This run uses the IHP SG13G2 PDK with a modified .lib file. The gates' delay, capacitance and power values were changed, so the results differ from those of the original IHP SG13G2. The other PDK files (.lef, .gds, wire RC) are unchanged.

**src/rtl/beep_rate_meter.sv**
```systemverilog
// beep_rate_meter: measures the half-period of a toggling beep-rate signal in clk
// cycles and classifies it as one of the four beeper rates, with stability and timeout.
module beep_rate_meter #(
  parameter int unsigned CNT_W     = 27,
  parameter int unsigned HP_SLOWER = 25_000_001,
  parameter int unsigned HP_SLOW   = 16_666_667,
  parameter int unsigned HP_MOD    = 12_500_001,
  parameter int unsigned HP_FAST   = 5_000_001,
  parameter int unsigned TOL       = 250_000,
  parameter int unsigned TIMEOUT   = 100_000_000,
  parameter int unsigned STABLE_N  = 2
) (
  input  logic             clk,
  input  logic             rst_n,
  input  logic             enable,
  input  logic             beep_in,
  output logic [CNT_W-1:0] half_period,
  output logic             meas_stb,
  output logic [2:0]       rate_code,
  output logic             rate_valid,
  output logic             timeout
);

  localparam int unsigned MC_W = $clog2(STABLE_N + 1);
  localparam logic [CNT_W:0]   HP1   = (CNT_W+1)'(HP_SLOWER);
  localparam logic [CNT_W:0]   HP2   = (CNT_W+1)'(HP_SLOW);
  localparam logic [CNT_W:0]   HP3   = (CNT_W+1)'(HP_MOD);
  localparam logic [CNT_W:0]   HP4   = (CNT_W+1)'(HP_FAST);
  localparam logic [CNT_W:0]   TOL_W = (CNT_W+1)'(TOL);
  localparam logic [CNT_W-1:0] TO_W  = CNT_W'(TIMEOUT);
  localparam logic [MC_W-1:0]  SN_W  = MC_W'(STABLE_N);

  typedef enum logic [1:0] {IDLE, ARM, MEAS} state_t;

  state_t           state;
  logic [1:0]       sync;
  logic             prev;
  logic             edge_q;
  logic [CNT_W-1:0] counter;
  logic [CNT_W-1:0] cnt_inc;
  logic [MC_W-1:0]  match_cnt;
  logic [MC_W-1:0]  mc_next;
  logic [2:0]       prev_cls;
  logic [2:0]       cls;
  logic             same_cls;
  logic             hit;

  function automatic logic [CNT_W:0] absdiff(input logic [CNT_W-1:0] a,
                                             input logic [CNT_W:0]   b);
    logic [CNT_W:0] ax;
    ax = {1'b0, a};
    return (ax >= b) ? (ax - b) : (b - ax);
  endfunction

  // Synchronizer and edge detector run regardless of enable so that re-enabling
  // never sees a stale level difference as an edge.
  always_ff @(posedge clk or negedge rst_n) begin
    if (!rst_n) begin
      sync   <= '0;
      prev   <= 1'b0;
      edge_q <= 1'b0;
    end else begin
      sync   <= {sync[0], beep_in};
      prev   <= sync[1];
      edge_q <= sync[1] ^ prev;
    end
  end

  always_comb begin
    cls = 3'd0;
    if      (absdiff(counter, HP1) <= TOL_W) cls = 3'd1;
    else if (absdiff(counter, HP2) <= TOL_W) cls = 3'd2;
    else if (absdiff(counter, HP3) <= TOL_W) cls = 3'd3;
    else if (absdiff(counter, HP4) <= TOL_W) cls = 3'd4;
  end

  always_comb begin
    cnt_inc  = (&counter) ? counter : counter + CNT_W'(1);
    same_cls = (cls != 3'd0) && (cls == prev_cls);
    mc_next  = '0;
    if (same_cls)
      mc_next = (match_cnt >= SN_W) ? match_cnt : match_cnt + MC_W'(1);
    else if (cls != 3'd0)
      mc_next = MC_W'(1);
    hit = (cls != 3'd0) && (mc_next == SN_W);
  end

  always_ff @(posedge clk or negedge rst_n) begin
    if (!rst_n) begin
      state       <= IDLE;
      counter     <= '0;
      half_period <= '0;
      meas_stb    <= 1'b0;
      rate_code   <= 3'd0;
      rate_valid  <= 1'b0;
      timeout     <= 1'b0;
      match_cnt   <= '0;
      prev_cls    <= 3'd0;
    end else begin
      meas_stb <= 1'b0;
      if (!enable) begin
        state       <= IDLE;
        counter     <= '0;
        half_period <= '0;
        rate_code   <= 3'd0;
        rate_valid  <= 1'b0;
        timeout     <= 1'b0;
        match_cnt   <= '0;
        prev_cls    <= 3'd0;
      end else begin
        case (state)
          IDLE: begin
            state   <= ARM;
            counter <= '0;
          end
          ARM: begin
            if (edge_q) begin
              counter <= CNT_W'(1);
              timeout <= 1'b0;
              state   <= MEAS;
            end else begin
              counter <= cnt_inc;
              if (counter == TO_W) begin
                timeout    <= 1'b1;
                rate_code  <= 3'd0;
                rate_valid <= 1'b0;
                match_cnt  <= '0;
                prev_cls   <= 3'd0;
              end
            end
          end
          MEAS: begin
            // An edge coinciding with the timeout count is a normal measurement.
            if (edge_q) begin
              half_period <= counter;
              counter     <= CNT_W'(1);
              meas_stb    <= 1'b1;
              timeout     <= 1'b0;
              prev_cls    <= cls;
              match_cnt   <= mc_next;
              if (hit) begin
                rate_code  <= cls;
                rate_valid <= 1'b1;
              end else if (!same_cls) begin
                rate_code  <= 3'd0;
                rate_valid <= 1'b0;
              end
            end else if (counter == TO_W) begin
              timeout    <= 1'b1;
              rate_code  <= 3'd0;
              rate_valid <= 1'b0;
              match_cnt  <= '0;
              prev_cls   <= 3'd0;
              counter    <= cnt_inc;
              state      <= ARM;
            end else begin
              counter <= cnt_inc;
            end
          end
          default: state <= IDLE;
        endcase
      end
    end
  end

endmodule

```
**config.mk**
```make
export PLATFORM = ihp-sg13g2
export DESIGN_NAME = beep_rate_meter
export DESIGN_NICKNAME = d
export VERILOG_FILES = /design/src/rtl/beep_rate_meter.sv
export SDC_FILE = /design/constraint.sdc
export NUM_CORES = 1
export LEC_CHECK = 0
export BUFFER_PORTS_ARGS = -buffer_cell sg13g2_buf_2
export CELL_PAD_IN_SITES_DETAIL_PLACEMENT = 0
export CELL_PAD_IN_SITES_GLOBAL_PLACEMENT = 1
export CORE_MARGIN = 22
export CORE_UTILIZATION = 30
export CTS_CLUSTER_SIZE = 5
export DETAILED_ROUTE_END_ITERATION = 10
export LIB_FILES = /design/modified/sg13g2_stdcell_typ_1p20V_25C.lib
export PLACE_DENSITY_LB_ADDON = 0.1
export RECOVER_POWER = 100
export SYNTH_ARGS = -nofsm -noshare
export SYNTH_HDL_FRONTEND = slang
export SYNTH_SLANG_ARGS = --single-unit
```
**constraint.sdc**
```tcl
create_clock -name clk -period 3.7 [get_ports clk]
set_clock_uncertainty 0.05 [all_clocks]
set_input_delay 0 -clock clk [delete_from_list [all_inputs] [get_ports clk]]
set_output_delay 0 -clock clk [all_outputs]
set_load 0.05 [all_outputs]
```
**ihp-sg13g2_excerpts/config.mk**
```make
# From ihp-sg13g2/config.mk (excerpt)
# A value set with ?= is a default, which the design's own settings replace.
export DONT_USE_CELLS += \
sg13g2_lgcp_1 \
sg13g2_sighold \
sg13g2_slgcp_1 \
sg13g2_dfrbp_2
export IO_PLACER_V ?= Metal2
export IO_PLACER_H ?= Metal3
export CORE_MARGIN ?= 17.5
export PLACE_DENSITY ?= 0.65
export MIN_ROUTING_LAYER    ?= Metal2
export MAX_ROUTING_LAYER    ?= Metal5
```
**ihp-sg13g2_excerpts/tech.lef**
```lef
# From ihp-sg13g2/lef/sg13g2_tech.lef (excerpt)
LAYER Metal2
  TYPE ROUTING ;
  DIRECTION VERTICAL ;
  PITCH 0.48 ;
  WIDTH 0.20 ;
END Metal2
LAYER Metal3
  TYPE ROUTING ;
  DIRECTION HORIZONTAL ;
  PITCH 0.42 ;
  WIDTH 0.20 ;
END Metal3
LAYER Metal4
  TYPE ROUTING ;
  DIRECTION VERTICAL ;
  PITCH 0.48 ;
  WIDTH 0.20 ;
END Metal4
LAYER Metal5
  TYPE ROUTING ;
  DIRECTION HORIZONTAL ;
  PITCH 0.42 ;
  WIDTH 0.20 ;
END Metal5
# From ihp-sg13g2/lef/sg13g2_stdcell.lef (excerpt)
SITE CoreSite
  CLASS CORE ;
  SIZE 0.48 BY 3.78 ;
END CoreSite
```
**ihp-sg13g2_excerpts/setRC.tcl**
```tcl
# From ihp-sg13g2/setRC.tcl (excerpt)
# Resistance in kohm and capacitance in pF, per um of wire. Final timing uses extracted values instead.
set_layer_rc -layer Metal2 -resistance 2.53519E-03 -capacitance 1.69121E-04
set_layer_rc -layer Metal3 -resistance 1.54329E-03 -capacitance 1.82832E-04
set_layer_rc -layer Metal4 -resistance 6.31424E-04 -capacitance 1.66454E-04
set_layer_rc -layer Metal5 -resistance 6.84051E-04 -capacitance 8.57431E-05
set_wire_rc -signal -resistance 2.07259E-03 -capacitance 1.73072E-04
set_wire_rc -clock -resistance 2.48603E-03 -capacitance 1.44812E-04
```
**ihp-sg13g2_excerpts/modified/cells.lib**
```liberty
/* modified .lib (not the original values) */
/* Excerpt of the modified library that the flow read. It holds, for a selection of cell families,
   the type with the most total area after synthesis (run 1). Some cells of the worst setup path
   after layout (run 1) are included. Some of that path's arcs have their delay table, with only the
   index points near the path's slews and loads. Of an arc's conditions, only those that set its
   delay on the path are kept. The other tables are samples, cut to their first index points.
   Everything else is left out. */
/* /design/modified/sg13g2_stdcell_typ_1p20V_25C.lib (modified) */
library (sg13g2_stdcell_typ_1p20V_25C) {
  delay_model : table_lookup;
  capacitive_load_unit (1,pf);
  leakage_power_unit : "1pW";
  time_unit : "1ns";
  voltage_unit : "1V";
  nom_voltage : 1.2;
  power_lut_template (POWER_7x7ds1) {
    variable_1 : input_transition_time;
    variable_2 : total_output_net_capacitance;
  }
  lu_table_template (TIMING_DELAY_7x7ds1) {
    variable_1 : input_net_transition;
    variable_2 : total_output_net_capacitance;
  }
  power_lut_template (passive_POWER_7x1ds1) {
    variable_1 : input_transition_time;
  }
  cell (sg13g2_a21oi_1) {
    area : 9.072;
    cell_leakage_power : 120.201;
    pin (Y) {
      direction : "output";
      function : "!((A1*A2)+B1)";
      internal_power () {
        related_pin : "B1";
        rise_power (POWER_7x7ds1) {
          index_1 ("0.0186, 0.0966");
          index_2 ("0.001, 0.0234");
          values ( \
            "0.00302055, 0.00362321", \
            "0.00294049, 0.00328801" \
          );
        }
      }
    }
    pin (A1) {
      direction : "input";
      capacitance : 0.00286322;
    }
    pin (A2) {
      direction : "input";
      capacitance : 0.00289702;
    }
    pin (B1) {
      direction : "input";
      capacitance : 0.00273438;
    }
  }
  cell (sg13g2_a22oi_1) {
    area : 10.8486;
    pin (Y) {
      direction : "output";
      function : "!((A1*A2)+(B1*B2))";
      timing () {
        related_pin : "B1";
        timing_sense : negative_unate;
        timing_type : combinational;
        when : "(A1 * !A2)";
        cell_fall (TIMING_DELAY_7x7ds1) {
          index_1 ("0.0186, 0.0966, 0.174");
          index_2 ("0.001, 0.0234");
          values ( \
            "0.05972, 0.201435", \
            "0.0989123, 0.258058", \
            "0.122739, 0.306061" \
          );
        }
      }
    }
    pin (A1) {
      direction : "input";
      capacitance : 0.00294843;
    }
    pin (A2) {
      direction : "input";
      capacitance : 0.00294091;
    }
    pin (B1) {
      direction : "input";
      capacitance : 0.00288598;
    }
    pin (B2) {
      direction : "input";
      capacitance : 0.00286462;
    }
  }
  cell (sg13g2_and3_1) {
    area : 12.7008;
    cell_leakage_power : 148.129;
    pin (X) {
      direction : "output";
      function : "(A*B*C)";
      timing () {
        related_pin : "A";
        timing_sense : positive_unate;
        timing_type : combinational;
        cell_rise (TIMING_DELAY_7x7ds1) {
          index_1 ("0.0186, 0.0966");
          index_2 ("0.001, 0.0234, 0.039");
          values ( \
            "0.0791124, 0.145647, 0.184334", \
            "0.107096, 0.17408, 0.213021" \
          );
        }
      }
    }
    pin (A) {
      direction : "input";
      capacitance : 0.00334715;
    }
    pin (B) {
      direction : "input";
      capacitance : 0.00331902;
    }
    pin (C) {
      direction : "input";
      capacitance : 0.00332967;
    }
  }
  cell (sg13g2_buf_1) {
    area : 7.2576;
    cell_leakage_power : 69.4997;
    pin (X) {
      direction : "output";
      function : "A";
    }
    pin (A) {
      direction : "input";
      capacitance : 0.0028066;
    }
  }
  cell (sg13g2_buf_2) {
    area : 9.072;
    pin (X) {
      direction : "output";
      function : "A";
      timing () {
        related_pin : "A";
        timing_sense : positive_unate;
        timing_type : combinational;
        cell_rise (TIMING_DELAY_7x7ds1) {
          index_1 ("0.174, 0.3294");
          index_2 ("0.001, 0.0468");
          values ( \
            "0.145989, 0.236132", \
            "0.189462, 0.284849" \
          );
        }
      }
    }
    pin (A) {
      direction : "input";
      capacitance : 0.00324788;
    }
  }
  cell (sg13g2_dfrbpq_1) {
    area : 48.9888;
    cell_leakage_power : 500.306;
    pin (Q) {
      direction : "output";
      function : "IQ";
      timing () {
        related_pin : "CLK";
        timing_sense : non_unate;
        timing_type : rising_edge;
        cell_rise (TIMING_DELAY_7x7ds1) {
          index_1 ("0.0186, 0.0966");
          index_2 ("0.0234, 0.039");
          values ( \
            "0.23928, 0.286062", \
            "0.280478, 0.327385" \
          );
        }
      }
    }
    pin (CLK) {
      direction : "input";
      capacitance : 0.00301895;
      internal_power () {
        rise_power (passive_POWER_7x1ds1) {
          index_1 ("0.0186, 0.0966, 0.174");
          values ( \
            "0.0107154, 0.0103407, 0.0103663" \
          );
        }
      }
    }
    pin (D) {
      direction : "input";
      capacitance : 0.00154739;
    }
    pin (RESET_B) {
      direction : "input";
      capacitance : 0.00554446;
    }
    ff (IQ,IQN) {
      clear : "RESET_B'";
      clocked_on : "CLK";
      next_state : "D";
    }
  }
  cell (sg13g2_inv_1) {
    area : 5.4432;
    cell_leakage_power : 59.853;
    pin (Y) {
      direction : "output";
      function : "!(A)";
      timing () {
        related_pin : "A";
        timing_sense : negative_unate;
        timing_type : combinational;
        cell_rise (TIMING_DELAY_7x7ds1) {
          index_1 ("0.0186, 0.0966");
          index_2 ("0.001, 0.0234, 0.039");
          values ( \
            "0.0294075, 0.121403, 0.183236", \
            "0.0569618, 0.182152, 0.246449" \
          );
        }
      }
    }
    pin (A) {
      direction : "input";
      capacitance : 0.00298215;
    }
  }
  cell (sg13g2_mux2_1) {
    area : 18.144;
    cell_leakage_power : 184.754;
    pin (X) {
      direction : "output";
      function : "(!S*A0)+(S*A1)";
      timing () {
        related_pin : "S";
        timing_sense : negative_unate;
        timing_type : combinational;
        when : "(A0 * !A1)";
        cell_fall (TIMING_DELAY_7x7ds1) {
          index_1 ("0.0966, 0.174, 0.3294");
          index_2 ("0.001, 0.0234");
          values ( \
            "0.185751, 0.257037", \
            "0.208727, 0.279885", \
            "0.241685, 0.312944" \
          );
        }
      }
    }
    pin (A0) {
      direction : "input";
      capacitance : 0.00358691;
    }
    pin (A1) {
      direction : "input";
      capacitance : 0.00372115;
    }
    pin (S) {
      direction : "input";
      capacitance : 0.0065149;
    }
  }
  cell (sg13g2_nand2_1) {
    area : 7.2576;
    cell_leakage_power : 70.6837;
    pin (Y) {
      direction : "output";
      function : "!(A*B)";
      internal_power () {
        related_pin : "B";
        rise_power (POWER_7x7ds1) {
          index_1 ("0.0186, 0.0966");
          index_2 ("0.001, 0.0234, 0.039");
          values ( \
            "0.00316495, 0.00340433, 0.00336428", \
            "0.00291743, 0.00318346, 0.00319189" \
          );
        }
      }
    }
    pin (A) {
      direction : "input";
      capacitance : 0.00282821;
    }
    pin (B) {
      direction : "input";
      capacitance : 0.00291856;
    }
  }
  cell (sg13g2_nand4_1) {
    area : 10.8864;
    pin (Y) {
      direction : "output";
      function : "!(A*B*C*D)";
      timing () {
        related_pin : "A";
        timing_sense : negative_unate;
        timing_type : combinational;
        cell_fall (TIMING_DELAY_7x7ds1) {
          index_1 ("0.0186, 0.0966, 0.174");
          index_2 ("0.001, 0.0234");
          values ( \
            "0.0725706, 0.299987", \
            "0.10577, 0.342266", \
            "0.129163, 0.384486" \
          );
        }
      }
    }
    pin (A) {
      direction : "input";
      capacitance : 0.00281361;
    }
    pin (B) {
      direction : "input";
      capacitance : 0.00295013;
    }
    pin (C) {
      direction : "input";
      capacitance : 0.00296849;
    }
    pin (D) {
      direction : "input";
      capacitance : 0.00293935;
    }
  }
  cell (sg13g2_nor2_1) {
    area : 7.2576;
    cell_leakage_power : 68.8265;
    pin (Y) {
      direction : "output";
      function : "!(A+B)";
    }
    pin (A) {
      direction : "input";
      capacitance : 0.0035576;
    }
    pin (B) {
      direction : "input";
      capacitance : 0.0034153;
    }
  }
  cell (sg13g2_nor4_2) {
    area : 21.7728;
    pin (Y) {
      direction : "output";
      function : "!(A+B+C+D)";
      timing () {
        related_pin : "D";
        timing_sense : negative_unate;
        timing_type : combinational;
        cell_rise (TIMING_DELAY_7x7ds1) {
          index_1 ("0.0966, 0.174, 0.3294");
          index_2 ("0.001, 0.0468");
          values ( \
            "0.0865372, 0.365531", \
            "0.10441, 0.392836", \
            "0.129409, 0.45039" \
          );
        }
      }
    }
    pin (A) {
      direction : "input";
      capacitance : 0.00673789;
    }
    pin (B) {
      direction : "input";
      capacitance : 0.00668908;
    }
    pin (C) {
      direction : "input";
      capacitance : 0.00663631;
    }
    pin (D) {
      direction : "input";
      capacitance : 0.00647474;
    }
  }
  cell (sg13g2_o21ai_1) {
    area : 9.072;
    cell_leakage_power : 124.107;
    pin (Y) {
      direction : "output";
      function : "!((A1+A2)*B1)";
      timing () {
        related_pin : "A1";
        timing_sense : negative_unate;
        timing_type : combinational;
        cell_rise (TIMING_DELAY_7x7ds1) {
          index_1 ("0.0186, 0.0966, 0.174");
          index_2 ("0.001, 0.0234, 0.039");
          values ( \
            "0.0735256, 0.24599, 0.364082", \
            "0.104883, 0.281635, 0.400039", \
            "0.125272, 0.312142, 0.430979" \
          );
        }
      }
    }
    pin (A1) {
      direction : "input";
      capacitance : 0.00468645;
    }
    pin (A2) {
      direction : "input";
      capacitance : 0.00464343;
    }
    pin (B1) {
      direction : "input";
      capacitance : 0.00446139;
    }
  }
  cell (sg13g2_or3_1) {
    area : 12.7008;
    cell_leakage_power : 95.0999;
    pin (X) {
      direction : "output";
      function : "(A+B+C)";
      timing () {
        related_pin : "A";
        timing_sense : positive_unate;
        timing_type : combinational;
        cell_rise (TIMING_DELAY_7x7ds1) {
          index_1 ("0.0186, 0.0966, 0.174");
          index_2 ("0.001, 0.0234");
          values ( \
            "0.0742399, 0.152027", \
            "0.121258, 0.199499", \
            "0.153225, 0.232721" \
          );
        }
      }
    }
    pin (A) {
      direction : "input";
      capacitance : 0.00295742;
    }
    pin (B) {
      direction : "input";
      capacitance : 0.0028815;
    }
    pin (C) {
      direction : "input";
      capacitance : 0.00273951;
    }
  }
  cell (sg13g2_xnor2_1) {
    area : 14.5152;
    cell_leakage_power : 212.296;
    pin (Y) {
      direction : "output";
      function : "!(A^B)";
      timing () {
        related_pin : "B";
        timing_sense : positive_unate;
        timing_type : combinational;
        when : "A";
        cell_fall (TIMING_DELAY_7x7ds1) {
          index_1 ("0.0186, 0.0966, 0.174");
          index_2 ("0.001, 0.0234, 0.039");
          values ( \
            "0.0633071, 0.143607, 0.199595", \
            "0.091483, 0.173906, 0.230087", \
            "0.109778, 0.19322, 0.249381" \
          );
        }
      }
    }
    pin (A) {
      direction : "input";
      capacitance : 0.00803916;
    }
    pin (B) {
      direction : "input";
      capacitance : 0.00727628;
    }
  }
}
```
The following results are with the modified .lib, not the original.
# Cells and area after synthesis (run 1), for the excerpt's cell types
[synth_cells_by_type]
columns = ["cell", "count", "total_area_um2"]
rows = [
  ["dfrbpq_1", 71, 3478.2],
  ["nand2_1", 110, 798.3],
  ["a21oi_1", 81, 734.8],
  ["o21ai_1", 70, 635.0],
  ["nor2_1", 56, 406.4],
  ["buf_1", 52, 377.4],
  ["nand4_1", 21, 228.6],
  ["mux2_1", 12, 217.7],
  ["and3_1", 14, 177.8],
  ["inv_1", 24, 130.6],
  ["xnor2_1", 8, 116.1],
  ["a22oi_1", 10, 108.5],
  ["buf_2", 9, 81.6],
  ["nor4_2", 3, 65.3],
  ["or3_1", 5, 63.5],
  ["other types (19)", 194, 2124.7],
  ["total", 740, 9744.8],
]

# Cell delays on the worst setup path of the routed design (run 1)
# Extracted parasitics: loads include the wires, and delays are computed at the effective capacitance, not at the whole load.
[layout_path_start]
path_kind = "register -> register"
launch_clk_at_ns = 0.4084
[layout_path_arcs]
columns = ["cell", "arc", "edge_in_out", "wire_delay_in_ns", "input_slew_ns", "fanout", "load_cap_pF", "arc_delay_ns", "out_arrival_ns"]
rows = [
  ["dfrbpq_1", "CLK to Q", "rise to rise", 0.0000, 0.0411, 8, 0.0344, 0.2840, 0.6924],
  ["nand4_1", "A to Y", "rise to fall", 0.0003, 0.1564, 1, 0.0070, 0.1908, 0.8834],
  ["buf_1", "A to X", "fall to fall", 0.0001, 0.1609, 6, 0.0370, 0.2354, 1.1189],
  ["nor4_2", "D to Y", "fall to rise", 0.0010, 0.1497, 2, 0.0079, 0.1417, 1.2616],
  ["a22oi_1", "B1 to Y", "rise to fall", 0.0001, 0.1389, 2, 0.0123, 0.1989, 1.4605],
  ["a22oi_1", "A2 to Y", "fall to rise", 0.0002, 0.1633, 4, 0.0199, 0.3462, 1.8070],
  ["mux2_1", "S to X", "rise to fall", 0.0002, 0.3116, 1, 0.0082, 0.2606, 2.0678],
  ["xnor2_1", "B to Y", "fall to fall", 0.0000, 0.0554, 1, 0.0048, 0.0905, 2.1584],
  ["a221oi_1", "B2 to Y", "fall to rise", 0.0000, 0.0573, 2, 0.0158, 0.3864, 2.5448],
  ["a21oi_2", "A2 to Y", "rise to fall", 0.0002, 0.3876, 2, 0.0099, 0.2252, 2.7702],
  ["a221oi_1", "A2 to Y", "fall to rise", 0.0002, 0.1366, 1, 0.0048, 0.2952, 3.0656],
  ["buf_2", "A to X", "rise to rise", 0.0000, 0.2053, 7, 0.0295, 0.2113, 3.2769],
  ["buf_1", "A to X", "rise to rise", 0.0002, 0.0913, 3, 0.0108, 0.1362, 3.4132],
  ["nand4_1", "D to Y", "rise to fall", 0.0001, 0.0670, 1, 0.0036, 0.1522, 3.5656],
  ["nand3_1", "B to Y", "fall to rise", 0.0000, 0.1336, 1, 0.0029, 0.0910, 3.6566],
]
[layout_path_end]
t_arrival_ns = 3.6566
required_ns = 3.9521
slack_ns = 0.2955

The following results are with the modified .lib, not the original.
==> results.toml, run 1 <==
[route]
vias = 5698
routed_wl_mm = 27.1
drcViolationCount = 0
first_pass_iters = 5
wl_per_cell_um = 32.2
vias_per_cell = 6.78
antenna_left = 0
dr.first_iter.drc_count = 415

[power_and_ir_drop]
ir_drop_uv = 4580
p_per_area_mw_per_mm2 = 206
p_int_mw = 1.91
finalPower_mw = 2.28
combPwrFrac_pct = 3.5
switching_share_pct = 16.4
cellLeakagePower_nw = 1170
pwr-share-clk_pct = 52.0
p_sw_uw = 374
seqPwrFrac_pct = 44.5

[critical_path]
cp_max_fo = 8
endpoint_kind = "register"
crit_path_top_delay_cell = "a221oi_1"
arrival_ns = 3.66
cpPeakStageDelay_ns = 0.39
crit_type = "register to register"
cp.required_ns = 3.95
r2r_slack_ns = 0.30
cp-start-kind = "register"
crit_chain = "nand4_1 -> buf_1 -> nor4_2 -> a22oi_1 -> a22oi_1 -> mux2_1 -> xnor2_1 -> a221oi_1 -> a21oi_2 -> a221oi_1 -> buf_2 -> buf_1 -> nand4_1 -> nand3_1"
rr_endpoint = "rate_code[1]"
r2r-start = "counter[11]"
r2r_cells = 14

[global_route]
antenna_found_initial = 0
grt_usage_pct = 7.28
gr-total-overflow = 0
grt_pass1_wl_mm = 41.3
grt_pass1_vias = 5670
grt_start_max_net_pins = 17

[die]
die_w_um = 224
core_mm2 = 0.0320
ios = 37
die_area_mm2 = 0.0503
floorplan.initialDensity_pct = 30.5
die_h_um = 224
row_count = 47
nWellTaps = 0

[worst_hold_path]
holdPathStages = 0
hold_end = "sync[1]"
hp-class = "register to register"
hp-start = "sync[0]"

[clock_network]
cts.sinks = 71
clock_path_buffers = 2
clk_latency_ns = 0.44
cts_buffers = 17
cts_root_buffer = "buf_8"
h-tree-depth = 4
clk_pin_slew_ns = 0.04
cts_tree = "built"

[logic_synthesis]
syn_avg_cell_area_um2 = 13.2
synth_nets = 744
synth_top_flop_cell = "dfrbpq_1"
ys_ff_latch = 71
netlist_instances = 740
synth_cell_types = 34
yosysSeqAreaShare_pct = 35.7
syn_area_mm2 = 0.00975
yosys_warnings = 1

[place]
gp_congestion = 0.500
dp_hpwl_mm = 22.1
io_buffer_count = 36

[sta]
hold_viol = 0
tightest_slew_ns = 0.953
setup_viol = 0
slew_headroom_pct = 62.0
finalSetupTns_ns = 0
max_freq_ghz = 0.294
drv_fanout = 1
period_share_pct = 92.0
layout_min_cycle_time_ns = 3.40
slew_violations = 0
grt_setup_unrepaired = "no"

[cells_and_area]
drive_gt1_share_pct = 5.47
area_growth_pct = 13.5
regArea_mm2 = 0.00348
layout_commonest_cell = "buf_1"
n_fill_cell = 2183
n_antenna_cell = 0
final_cell_mix = "buf_1 (133), nand2_1 (110), a21oi_1 (81), dfrbpq_1 (71), o21ai_1 (70)"
fin_nets = 838
multi_input_comb_area_mm2 = 0.00549

[outcome]
violations = "fanout limit"
status = "finished with violations"

[run]
cap_violations = 0
==> synthesized netlist by cell type, types with 12 or more instances <==
cell      number  area share, %
inv_1         24            1.3
nand2b_1      15            1.4
a21oi_1       81            7.5
dfrbpq_1      71             36
nand3b_1      14            1.8
nor4_1        15            1.7
mux2_1        12            2.2
and3_1        14            1.8
nand3_1       33            3.1
nor2b_1       18            1.7
a221oi_1      15            2.2
o21ai_1       70            6.5
and2_1        17            1.6
nor3_1        24            2.2
buf_1         52            3.9
nand4_1       21            2.3
nor2_1        56            4.2
nand2_1      110            8.2
==> worst max-delay path: cells and delay by family, from the launching register on <==
| kind | cells | cell delay, ns |
|---|---|---|
| compound gates | 5 | 1.47 |
| simple gates | 4 | 0.57 |
| mux | 1 | 0.26 |
| buf+inv | 3 | 0.59 |
| xor+xnor | 1 | 0.09 |
| flops | 1 | 0.28 |
==> kinds of logic (layout without fill, tap and decap cells) <==
kind of cell              count (synthesis)  after routing  share of synthesized area, %
and+or+nand+nor                         362            362                          33.6
DFF                                      71             71                          35.7
muxes                                    12             12                          2.23
xor gates and xnor gates                 13             13                          1.94
buffers and inverters                    97            198                          7.97
AOI/OAI and AO/OA                       185            185                          18.6
==> worst max-delay path by stage <==
stage	start	end	slack [ns]	depth (start not counted)
after floorplan	counter[12]	rate_valid	0.77	15
after global placement	counter[6]	rate_code[1]	0.24	15
after detailed placement	counter[10]	match_cnt[1]	0.19	14
after CTS	counter[10]	match_cnt[1]	0.20	14
after global routing	counter[10]	match_cnt[1]	0.005	14
final	counter[11]	rate_code[1]	0.30	14
==> repair_timing <==
item                                    in CTS  in global routing
setup buffers                                0                  1
hold endpoints to repair                    12                  1
endpoints found under the setup margin       0                  2
gates resized for setup                      0                  1
hold buffers                                 3                  1
==> routing by layer <==
metal | up-vias | routed length [um] | track usage, %
Metal2 | 2683 | 13200 | 17.6
Metal5 | - | 0 | 0
Metal1 | 2836 | - | -
Metal3 | 179 | 12900 | 12.1
Metal4 | 0 | 1040 | 0.0523
==> sequential cells by signal, summed over array words and instances (netlist names) <==
name,flops
counter,27
half_period,27
prev_cls,3
rate_code,3
match_cnt,2
state,2
sync,2
edge_q,1
meas_stb,1
prev,1
rate_valid,1
timeout,1
==> cell type report <==
type	count	area share, %
clock buffers	26	7.51
inverters	26	1.31
multi-input cells	572	49.6
flip-flops and latches	71	31.4
repair buffers	146	10.1
==> stage by stage <==
stage               instances  worst slack, ns  instance area, um2  hold slack (ns)  utilization [%]
CTS                       839            0.200               11100           0.0768             34.7
floorplan                 740            0.772                9750          -0.0152                -
global placement          810            0.241               10200           0.0596             32.0
detailed placement        810            0.192               10200           0.0587             32.0
finish                    841            0.295               11100            0.167             34.6
global route              841          0.00510               11100            0.147             34.6
==> power groups by stage <==
stage | Combinational [mW] | Sequential, mW | Clock, mW
floorplan | 0.0454 | 1.03 | 0
global placement | 0.0776 | 1.03 | 0
detailed placement | 0.0777 | 1.03 | 0
CTS | 0.0803 | 1.02 | 1.21
global route | 0.0877 | 1.02 | 1.26
finish | 0.0788 | 1.02 | 1.19
Note: power is estimated with default switching activity, not from simulation.
==> run 2, diff against run 1 <==
- clock period: 3.7 -> 3.3 ns (I/O delays scaled with it)
The following results are with the modified .lib, not the original.
==> run 2 against run 1 <==
The flow still finishes with violations (fanout limit); routed wire length rose by 4.3%; highest routed layer is now Metal5; maximum frequency increased by 5.5%; final cell count up 8.6%; first-iteration DRC count decreased by 1.7%; via count increased by 5.6%; critical path depth rose by 2; cell area rose by 6.7%; sequential share of layout area fell by 1.9 points; critical endpoint is now rate_code[2]; sequential power increased by 12%; clock-buffer cell count unchanged; hold slack got worse by 0.071 ns.
==> results.toml, run 2 (same netlist as run 1, synthesis figures left out) <==
[cells_and_area]
n_fill_cell = 2150
utilization_pct = 36.9
regArea_mm2 = 0.00349
fin_nets = 910
drive_gt1_share_pct = 9.86
final_cells = 913
area_growth_pct = 21.1
top_regs = "counter x27, half_period x27"
final_cell_mix = "buf_1 (182), nand2_1 (110), a21oi_1 (75), o21ai_1 (70), dfrbpq_1 (65)"
layout_commonest_cell = "buf_1"
n_antenna_cell = 0
multi_input_comb_area_mm2 = 0.00558

[critical_path]
critPathCapture = "rate_code[2]"
critPathLaunch = "counter[2]"
endpoint_kind = "register"
r2r_slack_ns = 0.07
crit_type = "register to register"
cp_max_fo = 8
r2r-start = "counter[2]"
r2r_cells = 16
cp-start-kind = "register"
rr_endpoint = "rate_code[2]"
arrival_ns = 3.46
cp.required_ns = 3.54

[route]
antenna_left = 0
first_pass_iters = 5
drcViolationCount = 0
wl_per_cell_um = 30.9
metal2Wirelength_mm = 13.8
vias_per_cell = 6.59
route.metal4.wl_mm = 1.09
routed_wl_mm = 28.2
metal3_length_mm = 13.3
vias = 6017
dr.first_iter.drc_count = 408

[global_route]
antenna_found_initial = 0
grt_pass1_wl_mm = 43.2
grt_start_max_net_pins = 17
gr-total-overflow = 0
grt_pass1_vias = 6014
grt_usage_pct = 7.56

[run]
cap_violations = 0

[power_and_ir_drop]
cellLeakagePower_nw = 1140
ir_drop_uv = 3970
p_per_area_mw_per_mm2 = 218

[sta]
layout_min_cycle_time_ns = 3.23
slew_headroom_pct = 60.8
grt_setup_unrepaired = "yes"
max_freq_ghz = 0.310
period_share_pct = 97.8
tightest_slew_ns = 0.983
setup_viol = 0
hold_viol = 0
slew_violations = 0
drv_fanout = 1

[clock_network]
cts_buffers = 17
clk_latency_ns = 0.43
cts_root_buffer = "buf_8"
cts.sinks = 71
clk_pin_slew_ns = 0.04
clock_path_buffers = 2
h-tree-depth = 4
cts_tree = "built"

[place]
dp.cells = 865
io_buffer_count = 36
gp_congestion = 0.501
dp_hpwl_mm = 22.8

[die]
row_count = 47
die_w_um = 224
floorplan.initialDensity_pct = 30.5
die_h_um = 224
die_area_mm2 = 0.0503
nWellTaps = 0
ios = 37
core_mm2 = 0.0320

[outcome]
status = "finished with violations"
violations = "fanout limit"

[worst_hold_path]
holdPathStages = 2
hp-class = "input pin to register"
-- run 2: report_power, final --
| part | internal (mW) | switching, mW |
|---|---|---|
| logic | 0.0327 | 0.0618 |
| registers | 1.13 | 0.00754 |
| clock network | 0.973 | 0.363 |
-- run 2: worst min path at each step --
stage                  from  endpoint  slack (ns)
finish              beep_in   sync[0]         0.1
floorplan           beep_in   sync[0]       -0.02
CTS                 beep_in   sync[0]        0.07
global route        beep_in   sync[0]        0.03
detailed placement  beep_in   sync[0]        0.06
global placement    beep_in   sync[0]        0.06
-- run 2: per-stage QoR --
stage | worst slack (ns) | cell area (um2) | setup TNS [ns] | hold slack [ns] | total power [mW]
finish | 0.0726 | 11800 | 0 | 0.0952 | 2.57
global route | -0.0999 | 11800 | -0.454 | 0.0325 | 2.65
CTS | 0.00560 | 11600 | 0 | 0.0655 | 2.59
detailed placement | -0.0577 | 10700 | -0.114 | 0.0587 | 1.24
global placement | -0.0762 | 10700 | -0.305 | 0.0620 | 1.24
floorplan | 0.372 | 9750 | 0 | -0.0152 | 1.20
-- run 2: critical path: stages, from the launching register on --
cell	delay [ns]
dfrbpq_2	0.23
or4_2	0.36
buf_1	0.14
buf_1	0.12
nor4_2	0.21
or3_1	0.17
o21ai_1	0.10
o21ai_1	0.21
a221oi_1	0.22
o21ai_1	0.16
buf_2	0.16
mux2_1	0.19
a221oi_1	0.24
buf_2	0.23
buf_1	0.13
nand3_1	0.11
nand3_1	0.09
-- run 2: what timing repair did --
action                     CTS  global route
gates cloned                 0             0
hold endpoints to repair    10             0
setup endpoints to repair    4            13
resized for setup            0            39
hold buffers                 3             0
setup buffers                3            16
pin swaps                    2            32
-- run 2: final cells by class --
cell class | instances | area share, %
multi-input cells | 572 | 47.3
repair buffers | 218 | 14.9
clock buffers | 26 | 7.04
inverters | 26 | 1.23
flip-flops and latches | 71 | 29.6
-- run 2: per-layer routing --
layer | GRT usage [%] | share of wire [%] | vias to the layer above
Metal4 | 0.218 | 3.9 | 9
Metal3 | 12.9 | 47 | 207
Metal5 | 0 | 0.22 | -
Metal1 | - | - | 2978
Metal2 | 17.6 | 49 | 2823
==> run 3, diff against run 2 <==
- CTS_BUF_LIST: default -> sg13g2_buf_16
The following results are with the modified .lib, not the original.
==> run 3 against run 2 <==
The flow still finishes with violations (fanout limit); sequential power hardly changed; combinational power down 0.8%; hold slack better by 0.060 ns; routed wire length about the same; utilization about the same; critical endpoint unchanged; largest cell class unchanged; largest power group unchanged.
==> results.toml, run 3 (same netlist as run 1, synthesis figures left out) <==
[sta]
slew_headroom_pct = 63.7
slew_violations = 0
finalWorstSetupSlack_ns = 0.0749
period_share_pct = 97.7
layout_min_cycle_time_ns = 3.23
tightest_slew_ns = 0.909
drv_fanout = 1
max_freq_ghz = 0.310
grt_setup_unrepaired = "yes"
hold_viol = 0
setup_viol = 0

[clock_network]
h-tree-depth = 4
cts_root_buffer = "buf_16"
clk_latency_ns = 0.33
clock_path_buffers = 2
cts.sinks = 71
cts_tree = "built"
cts_buffers = 17
clk_pin_slew_ns = 0.04

[cells_and_area]
drive_gt1_share_pct = 9.43
n_antenna_cell = 0
layout_commonest_cell = "buf_1"
area_growth_pct = 21.2
final_cell_mix = "buf_1 (178), nand2_1 (109), a21oi_1 (74), o21ai_1 (70), dfrbpq_1 (66)"
top_regs = "counter x27, half_period x27"
fin_nets = 909

[critical_path]
cp.required_ns = 3.42
r2r_cells = 16
path_delay_family = "simple AND/OR/NAND/NOR gates"
critPathLaunch = "counter[11]"
rr_endpoint = "rate_code[2]"
crit_chain = "nand4_1 -> buf_4 -> nor4_2 -> a22oi_1 -> a22oi_1 -> buf_2 -> buf_8 -> mux2_1 -> nor4_1 -> nand3b_1 -> a21oi_2 -> a221oi_1 -> buf_2 -> buf_1 -> nand3_1 -> nand3_1"
cp_max_fo = 8
r2r_slack_ns = 0.07
cp-start-kind = "register"
critPathCapture = "rate_code[2]"
cp.buffers_inverters = 5
cpPeakStageDelay_ns = 0.31
crit_type = "register to register"
r2r-start = "counter[11]"
endpoint_kind = "register"
crit_path_top_delay_cell = "a221oi_1"
cp.depth = 16
arrival_ns = 3.34

[die]
core_mm2 = 0.0320
floorplan.initialDensity_pct = 30.5
row_count = 47
die_h_um = 224
ios = 37
die_w_um = 224
nWellTaps = 0
die_area_mm2 = 0.0503

[route]
highest_layer = "Metal4"
antenna_left = 0
first_pass_iters = 5
route.metal4.wl_mm = 1.21
drcViolationCount = 0
dr.first_iter.drc_count = 361
vias_per_cell = 6.55
routed_wl_mm = 28.2
vias = 5977
metal3_length_mm = 13.3
wl_per_cell_um = 31.0
metal2Wirelength_mm = 13.8

[global_route]
gr-total-overflow = 0
grt_usage_pct = 7.57
antenna_found_initial = 0
grt_start_max_net_pins = 17
grt_pass1_wl_mm = 43.3
grt_pass1_vias = 6039

[power_and_ir_drop]
seqPwrFrac_pct = 45.2
p_int_mw = 2.10
cellLeakagePower_nw = 1140
combPwrFrac_pct = 3.7
p_sw_uw = 431
pwr-share-clk_pct = 51.1
switching_share_pct = 17.1
finalPower_mw = 2.53
p_per_area_mw_per_mm2 = 214
ir_drop_uv = 2690

[place]
io_buffer_count = 36
gp_congestion = 0.501
pre_cts_slack_ns = -0.0577
dp_hpwl_mm = 22.8

[outcome]
status = "finished with violations"
violations = "fanout limit"

[run]
cap_violations = 0

[worst_hold_path]
hp-class = "register to register"
hp-start = "sync[0]"
run 3: cell types whose count changed in the layout (fill, tap and decap cells not counted), sizes merged:
cell,delta
buf,-10
inv,+9
run 3: cell type report:
cell class / count / area, um2
fillers: 2153 / 20200
multi-input cells: 572 / 5590
flip-flops and latches: 71 / 3490
repair buffers: 217 / 1770
clock buffers: 17 / 771
inverters: 26 / 147
clock inverters: 9 / 49.0
run 3: stage by stage:
step	hold slack [ns]	cell area (um2)	TNS [ns]	util [%]	instances
global placement	0.0620	10700	-0.305	33.4	865
CTS	0.159	11600	0	36.2	897
floorplan	-0.0152	9750	0	-	740
detailed placement	0.0587	10700	-0.114	33.4	865
finish	0.155	11800	0	36.9	912
global route	0.153	11800	-1.13	36.9	912
run 3: layer usage:
| metal | global-route usage [%] | up-vias |
|---|---|---|
| Metal1 | - | 2978 |
| Metal5 | 0 | - |
| Metal4 | 0.305 | 0 |
| Metal3 | 12.8 | 184 |
| Metal2 | 17.7 | 2815 |
run 3: worst min-delay path by stage:
stage | endpoint | slack, ns | cells after the start
floorplan | sync[0] | -0.02 | 0
global placement | sync[0] | 0.06 | 1
detailed placement | sync[0] | 0.06 | 1
CTS | sync[1] | 0.16 | 0
global route | sync[1] | 0.15 | 0
finish | sync[1] | 0.16 | 0
run 3: timing repair:
item / in CTS / in global routing
setup buffers: 3 / 16
resized for setup: 0 / 44
pin swaps: 2 / 32
endpoints found under the hold margin: 6 / 0
hold buffers: 3 / 0
endpoints found under the setup margin: 4 / 21
run 3: power by group through the flow:
| stage | Clock, mW | Sequential (mW) | Combinational (mW) |
|---|---|---|---|
| floorplan | 0 | 1.15 | 0.0509 |
| global placement | 0 | 1.15 | 0.0905 |
| detailed placement | 0 | 1.15 | 0.0906 |
| CTS | 1.31 | 1.14 | 0.0938 |
| global route | 1.37 | 1.14 | 0.104 |
| finish | 1.29 | 1.14 | 0.0938 |
